### src/rtl/ca_upsampler_pkg.sv
// Shared ca_upsampler header: code constants, default widths and
// the PRN-to-G2 phase-select tap table.
package ca_upsampler_pkg;

    localparam int DEF_NUM_CHANNELS    = 8;
    localparam int DEF_ACC_WIDTH       = 25;
    localparam int DEF_PHASE_INC_WIDTH = 25;
    localparam int DEF_HIST_WIDTH      = 2;

    localparam int PRN_W  = 5;
    localparam int SLEW_W = 11;
    localparam int CHIP_W = 10;

    // Nominal chip rate: one chip every four samples at zero Doppler.
    localparam int unsigned CA_RATE_INC = 32'd8388608;

    localparam logic [CHIP_W-1:0] MAX_CODE_SHIFT = 10'd1022;

    // {tap_a, tap_b} G2 stages per PRN 1..32; PRN 32 is encoded as 0.
    localparam logic [7:0] G2_TAPS [32] = '{
        8'h26, 8'h37, 8'h48, 8'h59, 8'h19, 8'h2A, 8'h18, 8'h29,
        8'h3A, 8'h23, 8'h34, 8'h56, 8'h67, 8'h78, 8'h89, 8'h9A,
        8'h14, 8'h25, 8'h36, 8'h47, 8'h58, 8'h69, 8'h13, 8'h46,
        8'h57, 8'h68, 8'h79, 8'h8A, 8'h16, 8'h27, 8'h38, 8'h49
    };

    function automatic logic [7:0] g2_taps(input logic [PRN_W-1:0] prn);
        logic [PRN_W-1:0] idx;
        idx = prn - 5'd1;
        return G2_TAPS[idx];
    endfunction

endpackage

### src/rtl/ca_generator_sw.sv
// Stateless single-chip GPS C/A step: emits the chip of the given
// G1/G2 state and the state one chip later.
module ca_generator_sw
    import ca_upsampler_pkg::*;
(
    input  logic [10:1]      g1,
    input  logic [10:1]      g2,
    input  logic [PRN_W-1:0] prn,
    output logic [10:1]      g1_next,
    output logic [10:1]      g2_next,
    output logic             chip
);

    logic [7:0] taps;
    logic [3:0] sel_a;
    logic [3:0] sel_b;

    always_comb begin
        taps    = g2_taps(prn);
        sel_a   = taps[7:4];
        sel_b   = taps[3:0];
        chip    = g1[10] ^ g2[sel_a] ^ g2[sel_b];
        g1_next = {g1[9:1], g1[3] ^ g1[10]};
        g2_next = {g2[9:1],
                   g2[2] ^ g2[3] ^ g2[6] ^ g2[8] ^ g2[9] ^ g2[10]};
    end

endmodule

### src/rtl/ca_upsampler_mc.sv
// Multi-channel C/A code upsampler: per-channel code NCO, slew and
// early/prompt/late history, two-cycle fixed-latency pipeline.
module ca_upsampler_mc
    import ca_upsampler_pkg::*;
#(
    parameter int NUM_CHANNELS       = DEF_NUM_CHANNELS,
    parameter int CA_ACC_WIDTH       = DEF_ACC_WIDTH,
    parameter int CA_PHASE_INC_WIDTH = DEF_PHASE_INC_WIDTH,
    parameter int CHIP_HIST_WIDTH    = DEF_HIST_WIDTH,
    localparam int CH_W = (NUM_CHANNELS > 1) ? $clog2(NUM_CHANNELS) : 1
) (
    input  logic                          clk,
    input  logic                          reset,
    input  logic                          in_valid,
    input  logic [CH_W-1:0]               in_chan,
    input  logic [PRN_W-1:0]              in_prn,
    input  logic [CA_PHASE_INC_WIDTH-1:0] in_dphi,
    input  logic                          init_req,
    input  logic [CH_W-1:0]               init_chan,
    input  logic                          slew_req,
    input  logic [CH_W-1:0]               slew_chan,
    input  logic [SLEW_W-1:0]             slew_chips,
    output logic                          out_valid,
    output logic [CH_W-1:0]               out_chan,
    output logic                          out_early,
    output logic                          out_prompt,
    output logic                          out_late,
    output logic                          out_ca_clk,
    output logic                          out_epoch
);

    localparam int AW    = CA_ACC_WIDTH;
    localparam int HW    = CHIP_HIST_WIDTH;
    localparam int MW    = (AW > CA_PHASE_INC_WIDTH) ? AW : CA_PHASE_INC_WIDTH;
    localparam int SUM_W = MW + 2;
    localparam logic [AW-1:0] RATE = AW'(CA_RATE_INC);
    localparam logic [CH_W:0] NCH  = (CH_W + 1)'(NUM_CHANNELS);

    logic [AW-1:0]     acc_q   [NUM_CHANNELS];
    logic [10:1]       g1_q    [NUM_CHANNELS];
    logic [10:1]       g2_q    [NUM_CHANNELS];
    logic [CHIP_W-1:0] chip_q  [NUM_CHANNELS];
    logic [HW-1:0]     ph_q    [NUM_CHANNELS];
    logic [HW-1:0]     lh_q    [NUM_CHANNELS];
    logic [SLEW_W-1:0] slew_q  [NUM_CHANNELS];
    logic              early_q [NUM_CHANNELS];

    logic                          s1_valid;
    logic [CH_W-1:0]               s1_chan;
    logic [PRN_W-1:0]              s1_prn;
    logic [CA_PHASE_INC_WIDTH-1:0] s1_dphi;

    logic              in_ok;
    logic              in_drop;
    logic [SUM_W-1:0]  sum;
    logic              tick;
    logic              advance;
    logic              held;
    logic              epoch;
    logic              early_n;
    logic [AW-1:0]     acc_n;
    logic [10:1]       g1_n;
    logic [10:1]       g2_n;
    logic [CHIP_W-1:0] chip_n;
    logic [SLEW_W-1:0] slew_n;
    logic [HW-1:0]     ph_n;
    logic [HW-1:0]     lh_n;
    logic [10:1]       gen_g1;
    logic [10:1]       gen_g2;
    logic              gen_chip;

    assign in_ok   = in_valid && ({1'b0, in_chan} < NCH);
    assign in_drop = init_req && (init_chan == in_chan);

    ca_generator_sw u_gen (
        .g1      (g1_q[s1_chan]),
        .g2      (g2_q[s1_chan]),
        .prn     (s1_prn),
        .g1_next (gen_g1),
        .g2_next (gen_g2),
        .chip    (gen_chip)
    );

    // State is written back on the same edge that registers the result,
    // so a request one cycle behind already reads the updated channel.
    always_comb begin
        sum     = SUM_W'(acc_q[s1_chan]) + SUM_W'(RATE) + SUM_W'(s1_dphi);
        tick    = |sum[SUM_W-1:AW];
        acc_n   = sum[AW-1:0];
        advance = tick && (slew_q[s1_chan] == '0);
        held    = tick && (slew_q[s1_chan] != '0);
        epoch   = advance && (chip_q[s1_chan] == MAX_CODE_SHIFT);
        g1_n    = advance ? gen_g1 : g1_q[s1_chan];
        g2_n    = advance ? gen_g2 : g2_q[s1_chan];
        early_n = advance ? gen_chip : early_q[s1_chan];
        chip_n  = chip_q[s1_chan];
        if (advance)
            chip_n = epoch ? '0 : chip_q[s1_chan] + 1'b1;
        slew_n  = held ? slew_q[s1_chan] - 1'b1 : slew_q[s1_chan];
        ph_n    = (ph_q[s1_chan] << 1) | HW'(early_n);
        lh_n    = (lh_q[s1_chan] << 1) | HW'(ph_q[s1_chan][HW-1]);
    end

    always_ff @(posedge clk) begin
        if (!reset) begin
            s1_valid   <= 1'b0;
            s1_chan    <= '0;
            s1_prn     <= '0;
            s1_dphi    <= '0;
            out_valid  <= 1'b0;
            out_chan   <= '0;
            out_early  <= 1'b0;
            out_prompt <= 1'b0;
            out_late   <= 1'b0;
            out_ca_clk <= 1'b0;
            out_epoch  <= 1'b0;
        end else begin
            s1_valid   <= in_ok && !in_drop;
            s1_chan    <= in_chan;
            s1_prn     <= in_prn;
            s1_dphi    <= in_dphi;
            out_valid  <= s1_valid;
            out_chan   <= s1_valid ? s1_chan : '0;
            out_early  <= s1_valid && early_n;
            out_prompt <= s1_valid && ph_q[s1_chan][HW-1];
            out_late   <= s1_valid && lh_q[s1_chan][HW-1];
            out_ca_clk <= s1_valid && tick;
            out_epoch  <= s1_valid && epoch;
        end
    end

    always_ff @(posedge clk) begin
        for (int i = 0; i < NUM_CHANNELS; i++) begin
            if (!reset || (init_req && init_chan == CH_W'(i))) begin
                acc_q[i]   <= '0;
                g1_q[i]    <= 10'h3FF;
                g2_q[i]    <= 10'h3FF;
                chip_q[i]  <= '0;
                ph_q[i]    <= '0;
                lh_q[i]    <= '0;
                slew_q[i]  <= '0;
                early_q[i] <= 1'b0;
            end else begin
                if (s1_valid && s1_chan == CH_W'(i)) begin
                    acc_q[i]   <= acc_n;
                    g1_q[i]    <= g1_n;
                    g2_q[i]    <= g2_n;
                    chip_q[i]  <= chip_n;
                    ph_q[i]    <= ph_n;
                    lh_q[i]    <= lh_n;
                    slew_q[i]  <= slew_n;
                    early_q[i] <= early_n;
                end
                if (slew_req && slew_chan == CH_W'(i))
                    slew_q[i] <= slew_chips;
            end
        end
    end

endmodule

### config.mk
export PLATFORM = asap7
export DESIGN_NAME = ca_upsampler_mc
export DESIGN_NICKNAME = d
export VERILOG_FILES = /design/src/rtl/ca_upsampler_pkg.sv /design/src/rtl/ca_generator_sw.sv /design/src/rtl/ca_upsampler_mc.sv
export SDC_FILE = /design/constraint.sdc
export NUM_CORES = 1
export LEC_CHECK = 0
export BUFFER_PORTS_ARGS = -buffer_cell BUFx2_ASAP7_75t_R
export CAP_MARGIN = 20
export CORE_AREA = 1 1 43.9 31.3
export CORNER = BC
export CTS_CLUSTER_SIZE = 20
export DETAILED_ROUTE_END_ITERATION = 12
export DIE_AREA = 0 0 44.9 32.3
export PLACE_DENSITY = 0.54
export SLEW_MARGIN = 10
export SYNTH_ARGS = -nofsm -noshare
export SYNTH_HDL_FRONTEND = slang
export SYNTH_HIERARCHICAL = 1
export SYNTH_MINIMUM_KEEP_SIZE = 0
export SYNTH_SLANG_ARGS = --single-unit
### constraint.sdc
# times in ps, capacitances in fF
create_clock -name clk -period 815 [get_ports clk]
set_input_delay 203.75 -clock clk [delete_from_list [all_inputs] [get_ports clk]]
set_output_delay 203.75 -clock clk [all_outputs]
set_load 2 [all_outputs]
Yosys cells after proc, flatten, opt, wreduce, memory -nomap -nowiden --
Memory sizes are Yosys's and may differ from the RTL's. A register that Yosys moved wholly into a read port is not among the register bits. Index checks and enable logic that the tools add are counted.
Word-level totals: word-level logic and storage cells 341, memories 9, bits in writable memories 568, bits in read-only memories 256, output and inout port bits 9, register bits after elaboration 43
Memory list:
- (no name shown) | depth 32, bits a word 8, read ports 1, clocked after Yosys merged registers in 0, write ports 0, RTL line ca_upsampler_pkg.sv:30 | return G2_TAPS[idx];
- acc_q | depth 8, bits a word 25, read ports 1, clocked after Yosys merged registers in 1, write ports 8, RTL line ca_upsampler_mc.sv:39 | logic [AW-1:0] acc_q [NUM_CHANNELS];
- slew_q | depth 8, bits a word 11, read ports 1, clocked after Yosys merged registers in 1, write ports 8, RTL line ca_upsampler_mc.sv:45 | logic [SLEW_W-1:0] slew_q [NUM_CHANNELS];
- chip_q | depth 8, bits a word 10, read ports 1, clocked after Yosys merged registers in 1, write ports 8, RTL line ca_upsampler_mc.sv:42 | logic [CHIP_W-1:0] chip_q [NUM_CHANNELS];
- g1_q | depth 8, bits a word 10, read ports 1, clocked after Yosys merged registers in 1, write ports 8, RTL line ca_upsampler_mc.sv:40 | logic [10:1] g1_q [NUM_CHANNELS];
- g2_q | depth 8, bits a word 10, read ports 1, clocked after Yosys merged registers in 1, write ports 8, RTL line ca_upsampler_mc.sv:41 | logic [10:1] g2_q [NUM_CHANNELS];
- +3 memories
Operators by class: equal/unequal tests 23, order comparisons 3, bitwise operators 83, mux-type cells 156, reductions and logical operators 51, $add $sub $neg 5
Operators by type and width (count):
- 10-bit two-way mux | 28
- 25-bit two-way mux | 8
- 11-bit two-way mux | 17
- 1-bit two-way mux | 75
- 1-bit OR | 72
- 3-bit == test (second input constant) | 12
- 1-bit logical AND | 34
- 2-bit two-way mux | 16
- 26-bit by 25-bit adder with 27-bit output | 1
- 25-bit by 24-bit adder with 26-bit output (second input constant) | 1
- 3-bit two-way mux | 8
- 3-bit by 2-bit == test with 1-bit output (second input constant) | 6
- 8-bit two-way mux | 2
- 11-bit zero test | 1
- 11-bit nonzero test | 1
- 11-bit by 1-bit subtractor with 11-bit output (second input constant) | 1
- 10-bit by 1-bit adder with 10-bit output (second input constant) | 1
- 10-bit == test (second input constant) | 1
- 4-bit by 5-bit less-than comparator with 1-bit output (second input constant) | 2
- 3-bit by 1-bit == test with 1-bit output (second input constant) | 3
- 3-bit zero test | 3
- 1-bit binary-select mux with 4-bit select | 2
- 1-bit logical OR | 8
- 1-bit XOR | 8
- 8 further kinds | 10

Logic depth before layout (Yosys ltp) --
Gate-level depths: netlist of run 1.
depth after elaboration 12, gate-level depth with buffers 26, mapped depth without buffers 16

By module --
Netlist of run 1, hierarchy kept.
Modules (own cells, without submodules):
- ca_upsampler_mc | times used 1, area an instance 432.982 µm², cells an instance 2948
- ca_generator_sw | times used 1, area an instance 14.288 µm², cells an instance 134

Worst setup path after synthesis of run 1 --
No wires, ideal clock.
path kind flip-flop to flip-flop, start register s1_chan[1], end memory slew_q[1][5], stages on the path, launching flop included 23, buffers on the path 8, arrival 512.5 ps, clock period less this slack 527.7 ps, setup slack 287.3 ps, cell sequence DFFHQNx1 -> BUFx6f -> BUFx12f -> BUFx6f -> BUFx6f -> BUFx3 -> BUFx2 -> NAND2x1 -> OA222x2 -> AOI21x1 -> XNOR2x2 -> AND2x2 -> FAx1 -> OA31x2 -> OA33x2 -> OR5x1 -> AO211x2 -> OA211x2 -> BUFx6f -> BUFx6f -> OR4x1 -> XOR2x2 -> AO222x2
RTL lines:
- start, declared | RTL line ca_upsampler_mc.sv:49 | logic [CH_W-1:0] s1_chan;
- start signal, assigned | RTL line ca_upsampler_mc.sv:119 | s1_chan <= in_chan;
- end, declared | RTL line ca_upsampler_mc.sv:45

==> results of run 1 <==
path summary, 6_finish.rpt:
path                                 start      endpoint  cells after the start
worst max-delay path            s1_chan[1]  chip_q[3][5]                     13
worst min register to register  ph_q[1][1]    ph_q[1][1]                      1
worst min-delay path            ph_q[1][1]    ph_q[1][1]                      1
worst max register to register  s1_chan[1]  chip_q[3][5]                     13
where the power goes:
group	total (mW)	internal (mW)	switching (mW)
Clock	1.01	0.598	0.412
Combinational	0.510	0.190	0.320
Sequential	1.17	1.16	0.0158
Total	2.69	1.94	0.747
registers in the layout, indices dropped and copies added, names as in the netlist:
name,cells
s1_dphi,25
s1_prn,5
out_late,1
lh_q,16
out_epoch,1
chip_q,80
out_prompt,1
out_early,1
g2_q,80
out_ca_clk,1
out_chan,3
slew_q,88
early_q,7
s1_valid,1
ph_q,16
s1_chan,3
acc_q,200
out_valid,1
g1_q,80
worst max-delay path: stages, from the launching register on:
cell and delay, ps:
DFFHQNx3 83, BUFx3 61, OA211x2 53, OR3x1 36
AND3x1 27, OA211x2 26, AOI221x1 22, AO221x1 39
AO211x2 23, OA211x2 25, BUFx3 49, NOR3x1 49
OR2x2 47, OAI22x1 20
layout by cell type (no fill, tap or decap), types with 19 or more instances in the layout:
master / synthesis / routed
AOI22x1: 165 / 165
XNOR2x2: 64 / 64
AND2x2: 215 / 215
AO222x2: 80 / 80
BUFx24: 0 / 32
NAND2x1: 125 / 125
NOR2x1: 78 / 78
XOR2x2: 31 / 31
OAI21x1: 19 / 19
OA22x2: 46 / 46
AOI21x1: 50 / 50
OA222x2: 30 / 30
OAI22x1: 308 / 308
BUFx3: 25 / 44
INVx1: 235 / 232
AO211x2: 19 / 19
DFFHQNx1: 610 / 607
AND3x1: 56 / 56
AO32x1: 28 / 28
OR3x1: 81 / 81
BUFx2: 246 / 70
OR2x2: 24 / 24
OA211x2: 139 / 139
AO21x1: 176 / 168
OA21x2: 71 / 71
area by class of cell:
type                    count  area [um^2]  area share [%]
multi-input cells        1945          236            51.5
clock inverters             3        0.365          0.0795
flip-flops and latches    610          178            38.8
inverters                 240         10.7            2.33
repair buffers            109         8.73            1.91
well taps                 278         8.11            1.77
clock buffers              46         16.3            3.57
metal layers:
layer | vias up | routed length [um] | GRT usage [%] | part of all wire (%)
M7 | - | 0 | 0 | 0
M6 | 0 | 9 | 0 | 0.074
M5 | 2 | 209 | 1.23 | 1.7
M4 | 199 | 1200 | 2.57 | 9.9
M3 | 2106 | 5760 | 19.4 | 47
M2 | 17900 | 5000 | 24.3 | 41
M1 | 11000 | - | - | -
cells by family after synthesis:
kind of cell,share of synthesized area [%]
compound gates,35.3
flops,39.8
fa+ha+maj,0.339
simple gates,13.6
xor+xnor,3.52
buf+inv,7.45
through the flow:
step / cell area (um^2) / util (%) / power, mW / setup WS, ps
after floorplan: 447 / - / 1.66 / 287
after global placement: 442 / 34.4 / 1.71 / 180
after detailed placement: 442 / 34.4 / 1.72 / 173
after CTS: 458 / 35.7 / 2.70 / 161
after global routing: 458 / 35.7 / 2.75 / 141
final: 458 / 35.7 / 2.69 / 160
==> metrics.yaml, run 1 <==
run_status:
  outcome: "completed"
clock_network:
  cts-resized-gates: 0
  cts_sinks: 610
  clk_pin_slew_ps: 12
  cts.path.max_buffers: 3
  cts_buffers: 36
  clk_latency_ps: 72
  htreeDepth: 2
  cts_hold_buffers: 0
  cts_root_buffer: "BUFx16f"
  cts_tree: "built"
  cts_post_setup_buffers_inserted: 0
worst_setup_path:
  critPathMaxFanout: 71
  rrSetupSlack_ps: 160
  crit_required_ps: 867
  startpoint_type: "flop"
  crit_path_end_kind: "flop"
  worstPathArrival_ps: 708
  setup.worst_path.class: "flop to flop"
placed_design:
  placedCellCount: 3182
  port_buffers: 63
  hpwl_um: 7310
  gp_congestion: 0.570
synthesis:
  yosysWarnings: 33
  synth_cell_types: 54
  yosysMostFrequentCell: "DFFHQNx1"
  syn_inst: 3082
  synth-seq-cells: 610
  yosysTopAreaCellShare_pct: 39.8
  synth.top_cells.by_count: "DFFHQNx1, OAI22x1, BUFx2, INVx1, AND2x2"
  synth-async-reset-ratio_pct: 0
  syn_nets: 3138
  synth_ff_type: "DFFHQNx1"
  synthTopCellsByArea: "DFFHQNx1, OAI22x1, AOI22x1"
  netlist_area_um2: 447
  yosysSeqAreaShare_pct: 39.8
  synth.avg_cell_area_um2: 0.145
  yosysTopAreaCell: "DFFHQNx1"
floorplanning:
  die_h_um: 32.3
  start_util_pct: 34.9
  die-area_um2: 1450
  io_pins: 64
  die_w_um: 44.9
  core_area_um2: 1280
  core.rowCount: 111
pwr:
  vdd_drop_max_mv: 2.97
  leakage_nw: 290
  power_density_nw_per_um2: 5870
final_layout:
  final_nets: 2998
  diodes: 0
  drive_gt1_share_pct: 31.4
  fin_cells: 3231
  synthToLayoutAreaGrowth_pct: 2.48
  nFillCells: 5533
global_routing:
  grt_use_total_pct: 9.77
  grt_pass1_wl_um: 17500
  grt_overflow_total: 0
  grt_pass1_vias: 27600
  grt_max_degree: 78
routing:
  drtIter0Drc: 849
  wl_per_cell_um: 3.77
  drc: 0
  drt_first_pass_iters: 4
  via_per_inst: 9.67
  dr_total_vias: 31300
  antenna_left: 0
  drt-total-wl_um: 12200
timing:
  maxSlewViolCount: 0
  layout_min_cycle_time_ps: 655
  hold_ws_ps: 34.5
  finalHoldViolCount: 0
  tightest_slew_ps: 236
  relSlewSlack_pct: 26.3
  grt_setup_unrepaired: "no"
  fin_setup_tns_ps: 0
  clock.fmax_ghz: 1.53
  setup_viol: 0
  clock_skew_ps: 10.0
  fin_crit_sh_pct: 80.4
min_path:
  hold_class: "flop to flop"
flow_run:
  cap_violations: 0
No activity file was read; power rests on OpenSTA's default activity.
==> run 2: changes to the inputs <==
==> constraint.sdc (replaced) <==
# times in ps, capacitances in fF
create_clock -name clk -period 683 [get_ports clk]
set_input_delay 170.75 -clock clk [delete_from_list [all_inputs] [get_ports clk]]
set_output_delay 170.75 -clock clk [all_outputs]
set_load 2 [all_outputs]
==> run 2 against run 1 <==
Against the previous run: combinational power increased by 21%; highest routed layer unchanged; hold slack got worse by 0.21 ps; register-to-register slack lost 72 ps; final area about the same; clock power up 19%; die area unchanged; clock skew is 0.26 ps lower; non-clock buffer count up 2; final cell count about the same; critical path depth rose by 2; power is 19% higher.
==> metrics.yaml, run 2 (synthesis gave the netlist of run 1 again) <==
timing:
  fin_crit_sh_pct: 87.2
  postLayoutSetupSlackWorst_ps: 87.4
  clock.fmax_ghz: 1.68
  fin_setup_tns_ps: 0
  hold_ws_ps: 34.3
  finalHoldViolCount: 0
  layout_min_cycle_time_ps: 596
  setup_viol: 0
  clock_skew_ps: 9.75
  relSlewSlack_pct: 22.9
  tightest_slew_ps: 247
  maxSlewViolCount: 0
  grt_setup_unrepaired: "no"
pwr:
  p_sw_mw: 0.885
  p_seq_share_pct: 43.5
  p_total_mw: 3.21
  p_sw_share_pct: 27.6
  vdd_drop_max_mv: 4.10
  p_clk_share_pct: 37.3
  power_density_nw_per_um2: 6990
  leakage_nw: 291
  intPower_mw: 2.32
  comb_power_share_pct: 19.2
worst_setup_path:
  startpoint_type: "flop"
  crit_path_end_kind: "flop"
  crit_required_ps: 740
  rrSetupSlack_ps: 87
  setup.worst_path.class: "flop to flop"
  critPathMaxFanout: 60
  worstPathArrival_ps: 653
clock_network:
  cts_sinks: 610
  clk_latency_ps: 71
  cts_post_setup_buffers_inserted: 0
  cts_hold_buffers: 0
  cts_root_buffer: "BUFx16f"
  cts.path.max_buffers: 3
  clk_pin_slew_ps: 16
  cts_buffers: 36
  htreeDepth: 2
  cts_tree: "built"
  cts-resized-gates: 0
global_routing:
  grt_pass1_wl_um: 17600
  grt_overflow_total: 0
  grt_use_total_pct: 9.84
  grt_pass1_vias: 27800
  grt_max_degree: 79
flow_run:
  cap_violations: 0
placed_design:
  hpwl_um: 7430
  port_buffers: 63
  place_ws_ps: 111
  gp_congestion: 0.564
  placedCellCount: 3184
  placed_cell_area_um2: 442
floorplanning:
  die_w_um: 44.9
  core_area_um2: 1280
  io_pins: 64
  start_util_pct: 34.9
  die_h_um: 32.3
  core.rowCount: 111
  die-area_um2: 1450
final_layout:
  drive_gt1_share_pct: 31.4
  nFillCells: 5478
  mostFrequentLayoutCells: "DFFHQNx1, OAI22x1, INVx1, AND2x2, AO21x1"
  multi_input_area_um2: 236
  fin_cells: 3230
  seqCellArea_um2: 178
  final_common_cell: "DFFHQNx1"
  synthToLayoutAreaGrowth_pct: 2.57
  diodes: 0
  final_core_util_pct: 35.7
  largestRegisters: "acc_q: 200 flops, slew_q: 88 flops"
  largest-register: "acc_q"
  largest_reg_flops: 200
  stdcell_area_um2: 459
  final_nets: 3000
routing:
  via_per_inst: 9.85
  drt-total-wl_um: 12300
  drc: 0
  dr_total_vias: 31800
  drtIter0Drc: 770
  drt_first_pass_iters: 4
  antenna_left: 0
  wl_per_cell_um: 3.81
min_path:
  hold_class: "flop to flop"
run_status:
  outcome: "completed"
==> run 2: path summary, 6_finish.rpt <==
kind / depth (start not counted) / endpoint / from
worst max register to register: 15 / slew_q[5][9] / s1_chan[1]
worst min register to register: 1 / chip_q[5][3] / chip_q[5][3]
worst min-delay path: 1 / chip_q[5][3] / chip_q[5][3]
worst max-delay path: 15 / slew_q[5][9] / s1_chan[1]
==> run 2: power by group through the flow <==
stage	logic, mW	clock network, mW	registers, mW
finish	0.615	1.20	1.40
global route	0.635	1.24	1.40
CTS	0.610	1.20	1.40
detailed placement	0.608	0	1.44
global placement	0.604	0	1.44
floorplan	0.542	0	1.44
==> run 2: worst max-delay path, stage by stage, from the launching register on <==
cell	delay, ps
DFFHQNx3	58
BUFx3	32
OA211x2	52
OR3x1	28
AO21x1	21
AND2x2	17
FAx1	27
OA31x2	31
OA33x2	22
OR5x1	21
AO211x2	27
OA211x2	38
NOR2x1	26
BUFx3	41
AOI21x1	40
AO222x2	31
==> run 2: cell type report <==
type,count,area share (%)
multi-input combinational,1945,51.5
sequential,610,38.8
clock buffer,45,3.57
inverter,240,2.33
timing repair buffer,111,2.04
tap,278,1.77
clock inverter,1,0.0159
==> run 2: layer usage <==
layer  GRT usage [%]  routed length, um  part of all wire (%)  up-vias
M7                 0                  0                     0        -
M6                 0                  8                 0.065        0
M5              1.23                213                   1.7        4
M4              2.67               1350                    11      193
M3              18.8               5620                    46     2326
M2              25.4               5130                    42    18300
M1                 -                  -                     -    11000
==> run 3: changes to the inputs <==
--- a/config.mk
+++ b/config.mk
@@ -12,7 +12,7 @@
 export CTS_CLUSTER_SIZE = 20
 export DETAILED_ROUTE_END_ITERATION = 12
 export DIE_AREA = 0 0 44.9 32.3
-export PLACE_DENSITY = 0.54
+export REMOVE_ABC_BUFFERS = 1
 export SLEW_MARGIN = 10
 export SYNTH_ARGS = -nofsm -noshare
 export SYNTH_HDL_FRONTEND = slang
==> run 3 against run 2 <==
Against the previous run: maximum frequency down 5.9%; setup slack got worse by 37 ps; utilization increased by 0.064 points; die area is the same; clock power about the same; largest power group unchanged.
==> metrics.yaml, run 3 (synthesis gave the netlist of run 1 again) <==
clock_network:
  cts_hold_buffers: 0
  cts_buffers: 36
  cts_tree: "built"
  clk_pin_slew_ps: 14
  cts_post_setup_buffers_inserted: 0
  cts-resized-gates: 0
  cts_sinks: 610
  htreeDepth: 2
  cts_root_buffer: "BUFx16f"
  cts.path.max_buffers: 3
  clk_latency_ps: 70
global_routing:
  grt_overflow_total: 0
  grt_use_m4_pct: 2.15
  m2_usage_pct: 25.2
  grt_max_degree: 77
  globalRoutem3Util_pct: 17.2
  grt_pass1_wl_um: 16800
  grt_pass1_vias: 26500
  grt_busiest_layer: "M2"
  grt_use_total_pct: 9.34
timing:
  grt_setup_unrepaired: "no"
  finalHoldViolCount: 0
  postLayoutSetupSlackWorst_ps: 49.9
  clock.fmax_ghz: 1.58
  maxSlewViolCount: 0
  relSlewSlack_pct: 25.5
  tightest_slew_ps: 239
  hold_ws_ps: 34.3
  fin_setup_tns_ps: 0
  layout_min_cycle_time_ps: 633
  setup_viol: 0
  fin_crit_sh_pct: 92.7
  clock_skew_ps: 8.79
worst_setup_path:
  startpoint_type: "flop"
  r2r_cells: 13
  crit_path_cell_trace: "BUFx6f > OA211x2 > OR3x1 > AND3x1 > OA211x2 > AOI221x1 > AO221x1 > AO211x2 > OA211x2 > NOR2x1 > BUFx3 > OA21x2 > OAI22x1"
  crit_required_ps: 733
  critPathMaxFanout: 70
  cp.depth: 13
  reg2reg_from: "s1_chan[0]"
  worstPathArrival_ps: 683
  crit_top_cell: "OA211x2"
  setup.worst_path.class: "flop to flop"
  crit_path_end_kind: "flop"
  critPathTopFamily: "compound AO/OA/AOI/OAI gates"
  reg2reg_to: "ph_q[2][0]"
  crit_path_top_delay_cell: "OA211x2"
  path_buf_inv: 2
  cp-startpoint: "s1_chan[0]"
  slowest_delay_ps: 76
  crit_end: "ph_q[2][0]"
  rrSetupSlack_ps: 50
pwr:
  vdd_drop_max_mv: 3.27
  power_density_nw_per_um2: 7000
  p_total_mw: 3.22
  leakage_nw: 291
floorplanning:
  die_h_um: 32.3
  core_area_um2: 1280
  die-area_um2: 1450
  start_util_pct: 34.9
  die_w_um: 44.9
  io_pins: 64
  core.rowCount: 111
routing:
  drt-total-wl_um: 11600
  via_per_inst: 9.63
  drt_first_pass_iters: 4
  antenna_left: 0
  drtIter0Drc: 858
  drc: 0
  wl_per_cell_um: 3.60
  dr_total_vias: 31200
final_layout:
  diodes: 0
  final_common_cell: "DFFHQNx1"
  mostFrequentLayoutCells: "DFFHQNx1, OAI22x1, INVx1, AND2x2, AO21x1"
  nFillCells: 5734
  largestRegisters: "acc_q: 200 flops, slew_q: 88 flops"
  largest-register: "acc_q"
  final_core_util_pct: 35.8
  largest_reg_flops: 200
  final_nets: 3004
  synthToLayoutAreaGrowth_pct: 2.75
  drive_gt1_share_pct: 31.6
  seqCellArea_um2: 178
  multi_input_area_um2: 236
flow_run:
  cap_violations: 0
run_status:
  outcome: "completed"
placed_design:
  hpwl_um: 7110
  port_buffers: 63
  gp_congestion: 0.562
  place_ws_ps: 98.5
min_path:
  min_from: "g2_q[0][9]"
  hold_class: "flop to flop"
-- run 3: final cells by class --
class	count	share of cell area (%)
Clock inverter	3	0.0888
Multi-Input combinational cell	1945	51.4
Sequential cell	610	38.7
Tap cell	278	1.76
Inverter	240	2.33
Clock buffer	45	3.56
Timing Repair Buffer	115	2.13
-- run 3: how the worst min path moves through the flow --
stage | end | slack (ps) | cells after the start
2_1_floorplan | g1_q[0][1] | 33 | 1
3_5_place_dp | g1_q[0][7] | 34 | 1
3_3_place_gp | g2_q[0][9] | 34 | 1
4_1_cts | g1_q[0][7] | 35 | 1
6_report | g2_q[0][9] | 34 | 1
5_1_grt | g1_q[0][7] | 35 | 1
-- run 3: per-stage QoR --
stage | instance area [um^2] | std cells
6_report | 460 | 3236
5_1_grt | 460 | 3236
4_1_cts | 460 | 3236
3_5_place_dp | 443 | 3188
3_3_place_gp | 443 | 3188
2_1_floorplan | 425 | 2795
-- run 3: where the power goes --
| group | total (mW) | switching [mW] | internal, mW |
|---|---|---|---|
| logic | 0.608 | 0.381 | 0.227 |
| clock network | 1.21 | 0.494 | 0.718 |
| registers | 1.40 | 0.0180 | 1.38 |
| total | 3.22 | 0.892 | 2.32 |
-- run 3: layer usage --
metal  vias to the layer above  routed length (um)
M2                       18000                5020
M7                           -                   0
M6                           0                   4
M5                           5                 195
M1                       11000                   -
M4                         169                1210
M3                        1964                5200
